--- src/rtl/incubator_pkg.sv ---
// Shared types and default limits for the incubator temperature path.
// Used by temp_sensor_conditioner (optional TEMP_SPIKE_REJECT_EN) and the incubator controller.
package incubator_pkg;

  typedef logic signed [7:0] temp_t;

  typedef enum logic [0:0] {
    FILL = 1'b0,
    RUN  = 1'b1
  } cond_state_t;

  localparam temp_t DEFAULT_MIN_TEMP = -8'sd40;
  localparam temp_t DEFAULT_MAX_TEMP = 8'sd100;

  // Magnitude of a - b; 9 bits hold the full -255..255 difference range.
  function automatic logic [8:0] abs_diff(input temp_t a, input temp_t b);
    logic signed [8:0] d;
    d = {a[7], a} - {b[7], b};
    return d[8] ? 9'(-d) : 9'(d);
  endfunction

endpackage

--- src/rtl/temp_sensor_conditioner_if.sv ---
// Sample/temperature bus between the sensor front-end and its consumer.
// Signal set is identical with or without TEMP_SPIKE_REJECT_EN.
interface temp_sensor_conditioner_if;
  import incubator_pkg::*;

  temp_t sample_in;
  logic  sample_valid;
  temp_t temperature;
  logic  temp_valid;
  logic  sensor_fault;

  modport master (
    output sample_in,
    output sample_valid,
    input  temperature,
    input  temp_valid,
    input  sensor_fault
  );

  modport slave (
    input  sample_in,
    input  sample_valid,
    output temperature,
    output temp_valid,
    output sensor_fault
  );

endinterface

--- src/rtl/temp_window_buffer.sv ---
// Circular sample buffer with running sum and fill count for the moving average.
// Independent of TEMP_SPIKE_REJECT_EN.
module temp_window_buffer
  import incubator_pkg::*;
#(
  parameter int LOG2_WINDOW = 2
) (
  input  logic                          clk,
  input  logic                          reset,
  input  logic                          clear,
  input  logic                          push,
  input  temp_t                         din,
  output logic signed [7+LOG2_WINDOW:0] sum,
  output logic                          full
);
  localparam int WINDOW = 1 << LOG2_WINDOW;
  localparam int SUM_W  = 8 + LOG2_WINDOW;
  localparam int CNT_W  = LOG2_WINDOW + 1;

  temp_t                   mem_q [WINDOW];
  logic [LOG2_WINDOW-1:0]  idx_q;
  logic [CNT_W-1:0]        cnt_q;
  logic signed [SUM_W-1:0] sum_q;
  logic signed [SUM_W-1:0] sum_d;
  temp_t                   oldest_s;

  // Entry at the write index is the oldest one once the window has wrapped.
  always_comb begin
    oldest_s = mem_q[idx_q];
    sum_d    = sum_q + {{LOG2_WINDOW{din[7]}}, din} - {{LOG2_WINDOW{oldest_s[7]}}, oldest_s};
  end

  // Buffer, index, fill count and sum storage.
  always_ff @(posedge clk) begin
    if (reset || clear) begin
      for (int i = 0; i < WINDOW; i++) begin
        mem_q[i] <= 8'sd0;
      end
      idx_q <= {LOG2_WINDOW{1'b0}};
      cnt_q <= {CNT_W{1'b0}};
      sum_q <= {SUM_W{1'b0}};
    end else if (push) begin
      mem_q[idx_q] <= din;
      idx_q        <= idx_q + LOG2_WINDOW'(1);
      sum_q        <= sum_d;
      if (!full) begin
        cnt_q <= cnt_q + CNT_W'(1);
      end
    end
  end

  assign sum  = sum_q;
  assign full = (cnt_q == CNT_W'(WINDOW));

endmodule

--- src/rtl/temp_sensor_conditioner.sv ---
// Sensor front-end: range check, moving average, stale-data timeout and fault flag.
// Define TEMP_SPIKE_REJECT_EN to build the RUN-state spike filter.
module temp_sensor_conditioner
  import incubator_pkg::*;
#(
  parameter int    LOG2_WINDOW    = 2,
  parameter temp_t MIN_TEMP       = DEFAULT_MIN_TEMP,
  parameter temp_t MAX_TEMP       = DEFAULT_MAX_TEMP,
  parameter int    FAULT_LIMIT    = 3,
  parameter int    TIMEOUT_CYCLES = 1000
`ifdef TEMP_SPIKE_REJECT_EN
  ,
  parameter int    SPIKE_LIMIT    = 15
`endif
) (
  input  logic                     clk,
  input  logic                     reset,
  temp_sensor_conditioner_if.slave bus
);
  localparam int IDLE_W  = $clog2(TIMEOUT_CYCLES + 1);
  localparam int FAULT_W = $clog2(FAULT_LIMIT + 1);
  localparam int SUM_W   = 8 + LOG2_WINDOW;

  logic                    in_range_s;
  logic                    cand_s;
  logic                    accept_s;
  logic                    timeout_s;
  logic                    full_s;
  logic signed [SUM_W-1:0] sum_s;
  temp_t                   avg_s;
  logic [IDLE_W-1:0]       idle_q;
  logic [IDLE_W-1:0]       idle_d;
  logic [FAULT_W-1:0]      fault_cnt_q;
  logic [FAULT_W-1:0]      fault_cnt_d;
  logic                    sensor_fault_q;
  logic                    sensor_fault_d;
  cond_state_t             state_q;
  logic                    upd_q;
  temp_t                   temperature_q;
  logic                    temp_valid_q;

  // Inclusive signed range check qualifies a sample as a candidate.
  always_comb begin
    in_range_s = (bus.sample_in >= MIN_TEMP) && (bus.sample_in <= MAX_TEMP);
    cand_s     = bus.sample_valid && in_range_s;
  end

`ifdef TEMP_SPIKE_REJECT_EN
  logic [1:0] spike_cnt_q;
  logic       spike_s;

  // A third consecutive spike is taken as a genuine step in temperature.
  always_comb begin
    spike_s  = (state_q == RUN) && (abs_diff(bus.sample_in, temperature_q) > 9'(SPIKE_LIMIT));
    accept_s = cand_s && (!spike_s || (spike_cnt_q == 2'd2));
  end

  // Consecutive spike discard counter.
  always_ff @(posedge clk) begin
    if (reset) begin
      spike_cnt_q <= 2'd0;
    end else if (accept_s) begin
      spike_cnt_q <= 2'd0;
    end else if (cand_s && spike_s) begin
      spike_cnt_q <= spike_cnt_q + 2'd1;
    end
  end
`else
  // Every in-range sample is accepted.
  always_comb begin
    accept_s = cand_s;
  end
`endif

  // Idle timeout and saturating out-of-range counter; an accept wins over a timeout.
  always_comb begin
    timeout_s = !accept_s && (idle_q == IDLE_W'(TIMEOUT_CYCLES - 1));
    if (accept_s || timeout_s) begin
      idle_d = {IDLE_W{1'b0}};
    end else begin
      idle_d = idle_q + IDLE_W'(1);
    end
    if (accept_s) begin
      fault_cnt_d = {FAULT_W{1'b0}};
    end else if (bus.sample_valid && !in_range_s && (fault_cnt_q != FAULT_W'(FAULT_LIMIT))) begin
      fault_cnt_d = fault_cnt_q + FAULT_W'(1);
    end else begin
      fault_cnt_d = fault_cnt_q;
    end
    sensor_fault_d = (fault_cnt_d == FAULT_W'(FAULT_LIMIT));
    avg_s          = temp_t'(sum_s >>> LOG2_WINDOW);
  end

  // Idle and fault supervision registers.
  always_ff @(posedge clk) begin
    if (reset) begin
      idle_q         <= {IDLE_W{1'b0}};
      fault_cnt_q    <= {FAULT_W{1'b0}};
      sensor_fault_q <= 1'b0;
    end else begin
      idle_q         <= idle_d;
      fault_cnt_q    <= fault_cnt_d;
      sensor_fault_q <= sensor_fault_d;
    end
  end

  // FILL/RUN state machine; the average is published one edge after the sum moves.
  always_ff @(posedge clk) begin
    if (reset) begin
      state_q       <= FILL;
      upd_q         <= 1'b0;
      temperature_q <= 8'sd0;
      temp_valid_q  <= 1'b0;
    end else begin
      upd_q <= accept_s;
      if (timeout_s) begin
        state_q      <= FILL;
        temp_valid_q <= 1'b0;
      end else begin
        case (state_q)
          FILL: begin
            if (upd_q && full_s) begin
              state_q       <= RUN;
              temp_valid_q  <= 1'b1;
              temperature_q <= avg_s;
            end
          end
          RUN: begin
            if (upd_q) begin
              temperature_q <= avg_s;
            end
          end
          default: begin
            state_q      <= FILL;
            temp_valid_q <= 1'b0;
          end
        endcase
      end
    end
  end

  temp_window_buffer #(
    .LOG2_WINDOW(LOG2_WINDOW)
  ) u_window (
    .clk   (clk),
    .reset (reset),
    .clear (timeout_s),
    .push  (accept_s),
    .din   (bus.sample_in),
    .sum   (sum_s),
    .full  (full_s)
  );

  assign bus.temperature  = temperature_q;
  assign bus.temp_valid   = temp_valid_q;
  assign bus.sensor_fault = sensor_fault_q;

endmodule

--- src/flat_wrapper.sv ---
// flat-port wrapper written by rule: the top's interface ports become plain ports
module temp_sensor_conditioner_flat import incubator_pkg::*;
#(
  parameter int    LOG2_WINDOW    = 2,
  parameter temp_t MIN_TEMP       = DEFAULT_MIN_TEMP,
  parameter temp_t MAX_TEMP       = DEFAULT_MAX_TEMP,
  parameter int    FAULT_LIMIT    = 3,
  parameter int    TIMEOUT_CYCLES = 1000

)
  (clk, reset, bus_sample_in, bus_sample_valid, bus_temperature, bus_temp_valid, bus_sensor_fault);
  temp_sensor_conditioner_if bus_i ();
  input  logic clk;
  input  logic reset;
  input wire logic [$bits(bus_i.sample_in)-1:0] bus_sample_in;
  input wire logic [$bits(bus_i.sample_valid)-1:0] bus_sample_valid;
  output wire logic [$bits(bus_i.temperature)-1:0] bus_temperature;
  output wire logic [$bits(bus_i.temp_valid)-1:0] bus_temp_valid;
  output wire logic [$bits(bus_i.sensor_fault)-1:0] bus_sensor_fault;
  assign bus_i.sample_in = bus_sample_in;
  assign bus_i.sample_valid = bus_sample_valid;
  assign bus_temperature = bus_i.temperature;
  assign bus_temp_valid = bus_i.temp_valid;
  assign bus_sensor_fault = bus_i.sensor_fault;
  temp_sensor_conditioner #(.LOG2_WINDOW(LOG2_WINDOW), .MIN_TEMP(MIN_TEMP), .MAX_TEMP(MAX_TEMP), .FAULT_LIMIT(FAULT_LIMIT), .TIMEOUT_CYCLES(TIMEOUT_CYCLES)) u_core (.clk(clk), .reset(reset), .bus(bus_i));
endmodule
--- config.mk ---
export PLATFORM = ihp-sg13g2
export DESIGN_NAME = temp_sensor_conditioner_flat
export DESIGN_NICKNAME = d
export VERILOG_FILES = /design/src/rtl/incubator_pkg.sv /design/src/rtl/temp_sensor_conditioner_if.sv /design/src/rtl/temp_window_buffer.sv /design/src/rtl/temp_sensor_conditioner.sv /design/src/flat_wrapper.sv
export SDC_FILE = /design/constraint.sdc
export NUM_CORES = 1
export LEC_CHECK = 0
export ABC_AREA = 1
export ABC_CLOCK_PERIOD_IN_PS = 2000
export BUFFER_PORTS_ARGS = -buffer_cell sg13g2_buf_2
export CORE_MARGIN = 25
export CORE_UTILIZATION = 51
export CTS_BUF_LIST = sg13g2_buf_2 sg13g2_buf_4 sg13g2_buf_8
export DETAILED_ROUTE_END_ITERATION = 8
export GPL_TIMING_DRIVEN = 0
export PLACE_DENSITY = 0.69
export SLEW_MARGIN = 15
export SYNTH_ARGS = -nofsm -noshare
export SYNTH_HDL_FRONTEND = slang
export SYNTH_SLANG_ARGS = --single-unit
--- constraint.sdc ---
create_clock -name clk -period 2 [get_ports clk]
set_input_delay 0.1 -clock clk [delete_from_list [all_inputs] [get_ports clk]]
set_output_delay 0.1 -clock clk [all_outputs]
set_load 0.01 [all_outputs]
==> implementation parameters, run 1 <==
Parameter                              Value

Run status
  Outcome ... complete, but fails checks
  Violated checks ... fanout limit, setup timing

Detailed routing
  Vias per cell ... 5.43
  Vias ... 3384
  Routed wire per std cell ... 21.4 microns
  Initial DRC Count ... 231
  Antenna Violating Nets Remaining ... 0
  Post-detailed-routing wire length ... 13.3 mm
  Total DRC errors in the routed layout ... 0
  Pre-Repair DR Iteration Count ... 4

Clock network
  Clock tree from TritonCTS ... built
  Root cell of the clock tree ... buf_4
  Max clock buf depth ... 2
  Number of clock sinks ... 73
  Num CTS Buffers ... 17
  Clock network latency to the later pin of the worst-skew pair ... 0.33 ns
  H-tree depth ... 4
  Worst-path clk slew ... 0.03 ns

Floorplanning
  DIE AREA ... 27600 sq um
  Row cnt ... 30
  Total number of tap cells ... 0
  Initial Utilization ... 52.5%
  Die Y ... 166 microns
  Horizontal die dimension ... 166 microns
  Top-level I/O count ... 21
  Standard cell core area ... 13100 sq um

Timing
  Total Negative Setup Slacks ... -0.0306 ns
  Number of failing setup endpoints in the final timing report ... 1
  Tightest hold margin ... 0.0643 ns
  Measured slew at the worst slew-check pin ... 0.403 ns
  Worst clock skew on the final layout ... 0.00728 ns
  Shortest period the worst path allows ... 2.03 ns
  Portion of the clock cycle consumed by the worst path in the final layout ... 102%
  Pins over their fanout limit ... 1
  Slew margin rel. ... 83.9%
  Achievable frequency ... 492 MHz
  RSZ-0062 raised after global routing ... true
  Final Slew Violations ... 0
  Final Hold Vio Count ... 0
  Least setup slack across all paths after layout ... -0.0306 ns

Global route
  Maximum number of pins on one net before global-route repair ... 17
  Most heavily used metal layer in global routing ... Metal2
  Via count of the first global-routing pass ... 3335
  Global-route wire length before repair ... 21.2 mm
  Leftover overflow at the end of global routing ... 0
  Grt Metal3 use ... 10.2%
  Global Route Metal2 Usage ... 16.9%
  Total routing resource utilization after global routing ... 6.60%
  Antenna violations before repair ... 0
  Metal4 layer usage reported by global route ... 0.0159%

Synthesis
  Most used flip-flop cell after synthesis ... dfrbpq_1
  Mean instance size in the synthesized netlist ... 15.2 sq um
  Sequential element share of the synthesized area ... 51.9%
  Number of synthesized register bits ... 73
  Post-Syn Instances ... 452
  Synth warnings ... 1
  Netlist area before placement ... 6890 sq um
  Unique cell type count in the Yosys netlist ... 25

Power and ir drop
  P_leak ... 0.318 uW
  Worst IR Drop VDD ... 0.00474 V
  Total power density per cell area ... 425 nW/um^2

Placement
  Buffers added on ports ... 20
  Weighted congestion reported at the end of routability-driven placement ... 0.455
  Detailed placement HPWL ... 9.46 mm

Worst hold path
  Worst Hold Launch ... bus_sample_in[2]
  Min-delay worst type ... input pin to flop
  Worst Hold Depth ... 3
  Destination of the worst hold path ... u_core.u_window.mem_q[2][2]$_SDFFCE_PN0P_

Critical path
  Data required, critical path ... 2.21 ns
  Class of the most critical setup path ... flop to flop
  Biggest fanout along the worst timing path ... 4
  Startpoint type of the worst setup path ... flop
  Setup slack of the worst register-to-register path ... -0.03 ns
  Kind of end point of the critical path ... flop
  Worst EP arrival ... 2.24 ns
  End of the worst register-to-register path ... u_core.u_window.sum[9]$_SDFFE_PP0P_
  Cell depth of the worst flop-to-flop path ... 22

Finish
  Synth-to-layout area growth ... 26.5%
  Fraction of final layout cells with drive strength greater than 1 ... 12.8%
  Number of nets in the layout ... 629
  Count of inserted antenna diode cells ... 0

Job
  Max-cap violations ... 0
## power by group
group          internal [uW]  total (uW)  switching, uW
logic                    266         588            322
registers               2060        2100           38.1
clock network            613        1020            404
## critical path: stages, from the launching register on
cell and delay, ns:
dfrbpq_2 0.21, buf_16 0.09, buf_16 0.07, buf_16 0.07, o21ai_1 0.15, nand3_1 0.14, nor2b_2 0.13, xnor2_1 0.15
xor2_1 0.17, nand2_1 0.09, nand2_2 0.05, nand2_2 0.05, nand2_2 0.05, nand2_2 0.05, nand2_2 0.04, nand2_2 0.05
nand2_2 0.04, nand2_2 0.05, nand2_2 0.05, nand2_2 0.06, nand3_1 0.06, nand2_2 0.06, a21oi_2 0.05
## metrics by stage
step	power (uW)	utilization, %	setup WS [ns]	std cells	area [sq um]
6_report	3700	66.4	-0.0306	623	8720
5_1_grt	3860	66.4	-0.148	623	8720
4_1_cts	3690	65.6	-0.0156	621	8600
3_5_place_dp	2590	58.6	-0.418	557	7690
3_3_place_gp	2560	57.9	-0.0880	544	7590
2_1_floorplan	2490	-	0.231	524	7410
## cells in the final DEF (no fill, tap or decap), types with 23 or more instances in the layout
cell type  synthesis  final
nor2_1            29     26
tiehi              1     73
nand2_1           56     53
a21oi_1           50     48
buf_1              6     41
nand3_1           23     23
buf_2              0     24
inv_1             63     70
dfrbpq_1          73     72
o21ai_1           67     67
## registers in the layout, indices dropped and copies added (netlist names), 2 cells and up, named ones only
name / flops
u_core.u_window.mem_q: 32
u_core.idle_q: 10
u_core.u_window.sum: 10
u_core.bus.temperature: 8
u_core.u_window.cnt_q: 3
u_core.fault_cnt_q: 2
u_core.u_window.idx_q: 2
## layout make-up
| cell class | instances | area (sq um) |
|---|---|---|
| buffer | 9 | 156 |
| sequential | 73 | 3580 |
| timing repair buffer | 76 | 822 |
| clock buffer | 17 | 392 |
| inverter | 64 | 361 |
| fill | 688 | 4400 |
| multi-input combinational | 304 | 2840 |
| clock inverter | 7 | 38.1 |
| tie | 73 | 530 |
## cell usage after synthesis (7+ instances only)
master / count / area share [%]
xnor2_1: 20 / 4.2
nor2_1: 29 / 3.1
nand3_1: 23 / 3.0
dfrbpq_1: 73 / 52
nor3_1: 14 / 1.8
inv_1: 63 / 5.0
o21ai_1: 67 / 8.8
nand2_1: 56 / 5.9
a21oi_1: 50 / 6.6
nand2b_1: 7 / 0.92
nand2_2: 14 / 2.2
## logic make-up (layout without fill, tap and decap cells)
kind of cell | count (synthesis) | after routing | share of synthesized area [%]
simple gates | 156 | 156 | 18.8
compound gates | 122 | 122 | 16.4
buf+inv | 74 | 173 | 7.30
flops | 73 | 73 | 51.9
xor+xnor | 26 | 26 | 5.48
other cells | 1 | 73 | 0.105
## what timing repair did
action	CTS	global route
setup buffers	31	8
endpoints found under the hold margin	11	0
gates resized for setup	20	17
hold buffers	10	0
pin swaps	10	12
setup endpoints to repair	6	37
## routing by layer
metal / vias up / wire (microns)
Metal5: - / 43
Metal3: 99 / 5380
Metal2: 1484 / 7350
Metal1: 1799 / -
Metal4: 2 / 561
## worst max path at each step
stage | start | to | slack [ns] | depth (start not counted)
floorplan | flop | u_core.u_window.sum[9]$_SDFFE_PP0P_ | 0.23 | 24
global placement | bus_sample_in[4] | u_core.u_window.mem_q[1][1]$_SDFFCE_PN0P_ | -0.09 | 11
detailed placement | flop | u_core.u_window.sum[9]$_SDFFE_PP0P_ | -0.42 | 26
CTS | flop | u_core.u_window.sum[9]$_SDFFE_PP0P_ | -0.02 | 22
global route | flop | u_core.u_window.sum[9]$_SDFFE_PP0P_ | -0.15 | 23
finish | flop | u_core.u_window.sum[9]$_SDFFE_PP0P_ | -0.03 | 22
No activity file was read; power rests on OpenSTA's default activity.
==> run 2, diff against run 1 <==
--- a/config.mk
+++ b/config.mk
@@ -8,12 +8,14 @@
 export ABC_AREA = 1
 export ABC_CLOCK_PERIOD_IN_PS = 2000
 export BUFFER_PORTS_ARGS = -buffer_cell sg13g2_buf_2
+export CELL_PAD_IN_SITES_DETAIL_PLACEMENT = 1
+export CELL_PAD_IN_SITES_GLOBAL_PLACEMENT = 1
 export CORE_MARGIN = 25
-export CORE_UTILIZATION = 51
+export CORE_UTILIZATION = 49
 export CTS_BUF_LIST = sg13g2_buf_2 sg13g2_buf_4 sg13g2_buf_8
 export DETAILED_ROUTE_END_ITERATION = 8
 export GPL_TIMING_DRIVEN = 0
-export PLACE_DENSITY = 0.69
+export PLACE_DENSITY = 0.81
 export SLEW_MARGIN = 15
 export SYNTH_ARGS = -nofsm -noshare
 export SYNTH_HDL_FRONTEND = slang
==> run 2 against run 1 <==
  * The flow still finishes with violations (fanout limit, setup timing)
  * Worst hold slack worse by 0.019 ns
  * First-iteration DRC count up 9.5%
  * Clock skew barely moved
  * Cell count rose by 5.1%
  * Sequential share of layout area is 1.3 points lower
  * Routed wire length is 38% higher
  * Flip-flop and latch count stayed put
  * Via count is 13% higher
  * Critical path depth rose by 1
==> implementation parameters, run 2 (synthesis results as in run 1) <==
Parameter                              Value

Placement
  Buffers added on ports ... 20 (unchanged)
  Placed standard-cell area ... 7690 sq um (unchanged)
  Weighted congestion reported at the end of routability-driven placement ... 0.478 (+5.1%)
  Number of placed instances with taps included ... 557 (unchanged)
  Detailed placement HPWL ... 10.6 mm (+12%)

Detailed routing
  Initial DRC Count ... 253 (+9.5%)
  Vias per cell ... 5.86 (+7.8%)
  Pre-Repair DR Iteration Count ... 4 (unchanged)
  Antenna Violating Nets Remaining ... 0 (unchanged)
  Post-detailed-routing wire length ... 18.5 mm (+38%)
  Routed wire per std cell ... 28.2 microns (+32%)
  Metal4 wirelength from detailed routing ... 1.53 mm (+170%)
  Metal2 Routed Length ... 9.85 mm (+34%)
  Vias ... 3837 (+13%)
  Routed length on Metal3 ... 7.07 mm (+31%)
  Uppermost layer routed ... Metal5
  Total DRC errors in the routed layout ... 0 (unchanged)

Global route
  Via count of the first global-routing pass ... 3841 (+15%)
  Total routing resource utilization after global routing ... 8.36% (+1.8 points)
  Global-route wire length before repair ... 26.8 mm (+27%)
  Maximum number of pins on one net before global-route repair ... 17 (unchanged)
  Leftover overflow at the end of global routing ... 0 (unchanged)
  Antenna violations before repair ... 0 (unchanged)

Finish
  Footprint of the multi-input gates ... 2860 sq um (+0.83%)
  Post-route cell area ... 9010 sq um (+3.4%)
  Synth-to-layout area growth ... 30.8%
  Most used cells in the layout excluding fill and tap cells ... 73 x tiehi, 71 x dfrbpq_1, 70 x inv_1, 69 x buf_1, 67 x o21ai_1
  Number of flip-flops in the largest register ... 32 (unchanged)
  Commonest non-fill, non-tap cell in the layout ... tiehi
  Filler Cell Count ... 929 (+35%)
  Sequential Area ... 3580 sq um (about the same)
  Final non-filler cell total ... 655 (+5.1%)
  Core Util, Final ... 67.3% (+0.84 points)
  Number of nets in the layout ... 661 (+5.1%)
  Fraction of final layout cells with drive strength greater than 1 ... 13.9% (+1.1 points)
  Most flops, register ... u_core.u_window.mem_q
  Count of inserted antenna diode cells ... 0 (unchanged)

Critical path
  Kind of end point of the critical path ... flop
  CP max-delay cell ... dfrbpq_2
  Delay of the slowest cell on the worst path ... 0.21 ns (about the same)
  Setup slack of the worst register-to-register path ... -0.23 ns (-0.20 ns)
  Startpoint type of the worst setup path ... flop
  Worst EP arrival ... 2.43 ns (+0.19 ns)
  Class of the most critical setup path ... flop to flop
  Biggest fanout along the worst timing path ... 7 (+3)
  Cell occurring most often along the worst timing path ... nand2_2
  CP Cell Sequence ... buf_16 > inv_8 > nand2_2 > nand3_1 > nand2_1 > xnor2_1 > xnor2_1 > xnor2_1 > o21ai_1 > buf_1 > nand2_2 > nand2_2 > nand2_2 > nand2_2 > nand2_2 > nand2_2 > nand2_2 > nand2_2 > nand2_2 > nand2_2 > buf_1 > xnor2_1 > a21oi_1
  Data required, critical path ... 2.21 ns (about the same)

Power and ir drop
  Total power density per cell area ... 433 nW/um^2 (+2.0%)
  Worst IR Drop VDD ... 0.0132 V (+180%)
  P_leak ... 0.248 uW (-22%)
  Total design power ... 3910 uW (+5.4%)

Timing
  Least setup slack across all paths after layout ... -0.230 ns (-0.199 ns)
  Total Negative Setup Slacks ... -0.802 ns (-0.771 ns)
  Pins over their fanout limit ... 1 (unchanged)
  Slew margin rel. ... 82.5% (-1.4 points)
  Number of failing setup endpoints in the final timing report ... 7 (+6)
  Worst clock skew on the final layout ... 0.00681 ns (-0.000468 ns)
  Final Slew Violations ... 0 (unchanged)
  RSZ-0062 raised after global routing ... true
  Achievable frequency ... 449 MHz (-8.9%)
  Measured slew at the worst slew-check pin ... 0.438 ns (+0.0352 ns)
  Portion of the clock cycle consumed by the worst path in the final layout ... 111% (+9.9 points)
  Final Hold Vio Count ... 0 (unchanged)
  Shortest period the worst path allows ... 2.23 ns (+0.199 ns)

Floorplanning
  Standard cell core area ... 13400 sq um (+2.1%)
  Row cnt ... 30 (unchanged)
  Horizontal die dimension ... 169 microns (+1.4%)
  Top-level I/O count ... 21 (unchanged)
  Initial Utilization ... 51.4% (-1.1 points)
  DIE AREA ... 28400 sq um (+2.8%)
  Die Y ... 169 microns (+1.4%)
  Total number of tap cells ... 0 (unchanged)

Clock network
  Clock tree from TritonCTS ... built
  Num CTS Buffers ... 17 (unchanged)
  Number of clock sinks ... 73 (unchanged)
  Root cell of the clock tree ... buf_4
  Clock network latency to the later pin of the worst-skew pair ... 0.34 ns (about the same)
  Max clock buf depth ... 2 (unchanged)
  Worst-path clk slew ... 0.03 ns (about the same)
  H-tree depth ... 4 (unchanged)

Worst hold path
  Min-delay worst type ... input pin to flop

Run status
  Violated checks ... fanout limit, setup timing
  Outcome ... complete, but fails checks

Job
  Max-cap violations ... 0 (unchanged)
==> run 2: cell types whose count changed in the layout (fill, tap and decap cells not counted), moves of 5 or more <==
cell     before  now
buf_1        41   69
nand2_1      53   48
buf_8        16   21
nand2_2      17   22
==> run 2: cell type report <==
class                      count  area share [%]
clock inverter                 7           0.423
sequential                    73            39.7
inverter                      64            4.01
tie                           73            5.88
multi-input combinational    304            31.8
timing repair buffer         108            12.3
clock buffer                  17            4.35
buffer                         9            1.49
==> run 2: report_power, final <==
group          switching, uW  internal [uW]  total [uW]
registers               40.1           2060        2100
logic                    408            359         766
clock network            425            613        1040
total                    873           3030        3910
==> run 2: final timing paths <==
| kind | from | endpoint | cells after the start |
|---|---|---|---|
| worst min-delay path | bus_sample_valid | u_core.bus.sensor_fault$_SDFF_PP0_ | 3 |
| worst min register to register | u_core.idle_q[0]$_SDFF_PP0_ | u_core.idle_q[0]$_SDFF_PP0_ | 1 |
| worst max-delay path | flop | u_core.u_window.sum[8]$_SDFFE_PP0P_ | 23 |
| worst max register to register | flop | u_core.u_window.sum[8]$_SDFFE_PP0P_ | 23 |
==> run 2: timing repair <==
item,CTS,global route
endpoints found under the setup margin,14,40
pin swaps,12,14
endpoints found under the hold margin,11,0
setup buffers,58,28
hold buffers,9,0
resized for setup,18,32
==> run 2: routing by layer <==
| metal | GRT usage [%] | vias to the layer above |
|---|---|---|
| Metal1 | - | 1864 |
| Metal2 | 22.8 | 1791 |
| Metal3 | 11.6 | 180 |
| Metal4 | 0.379 | 2 |
| Metal5 | 0 | - |
==> run 2: worst max-delay path, delay by kind of cell (launching register included) <==
family / cells / cell delay (ns)
and+or+nand+nor: 13 / 0.73
buffers and inverters: 4 / 0.33
AOI/OAI and AO/OA: 2 / 0.28
xor gates and xnor gates: 4 / 0.55
DFF: 1 / 0.21
==> run 2: through the flow <==
stage	hold slack (ns)	setup WS, ns
finish	0.0450	-0.230
CTS	0.0106	0.00201
global placement	0.250	-0.0737
detailed placement	0.256	-0.469
floorplan	0.156	0.231
global route	0.0464	-0.397
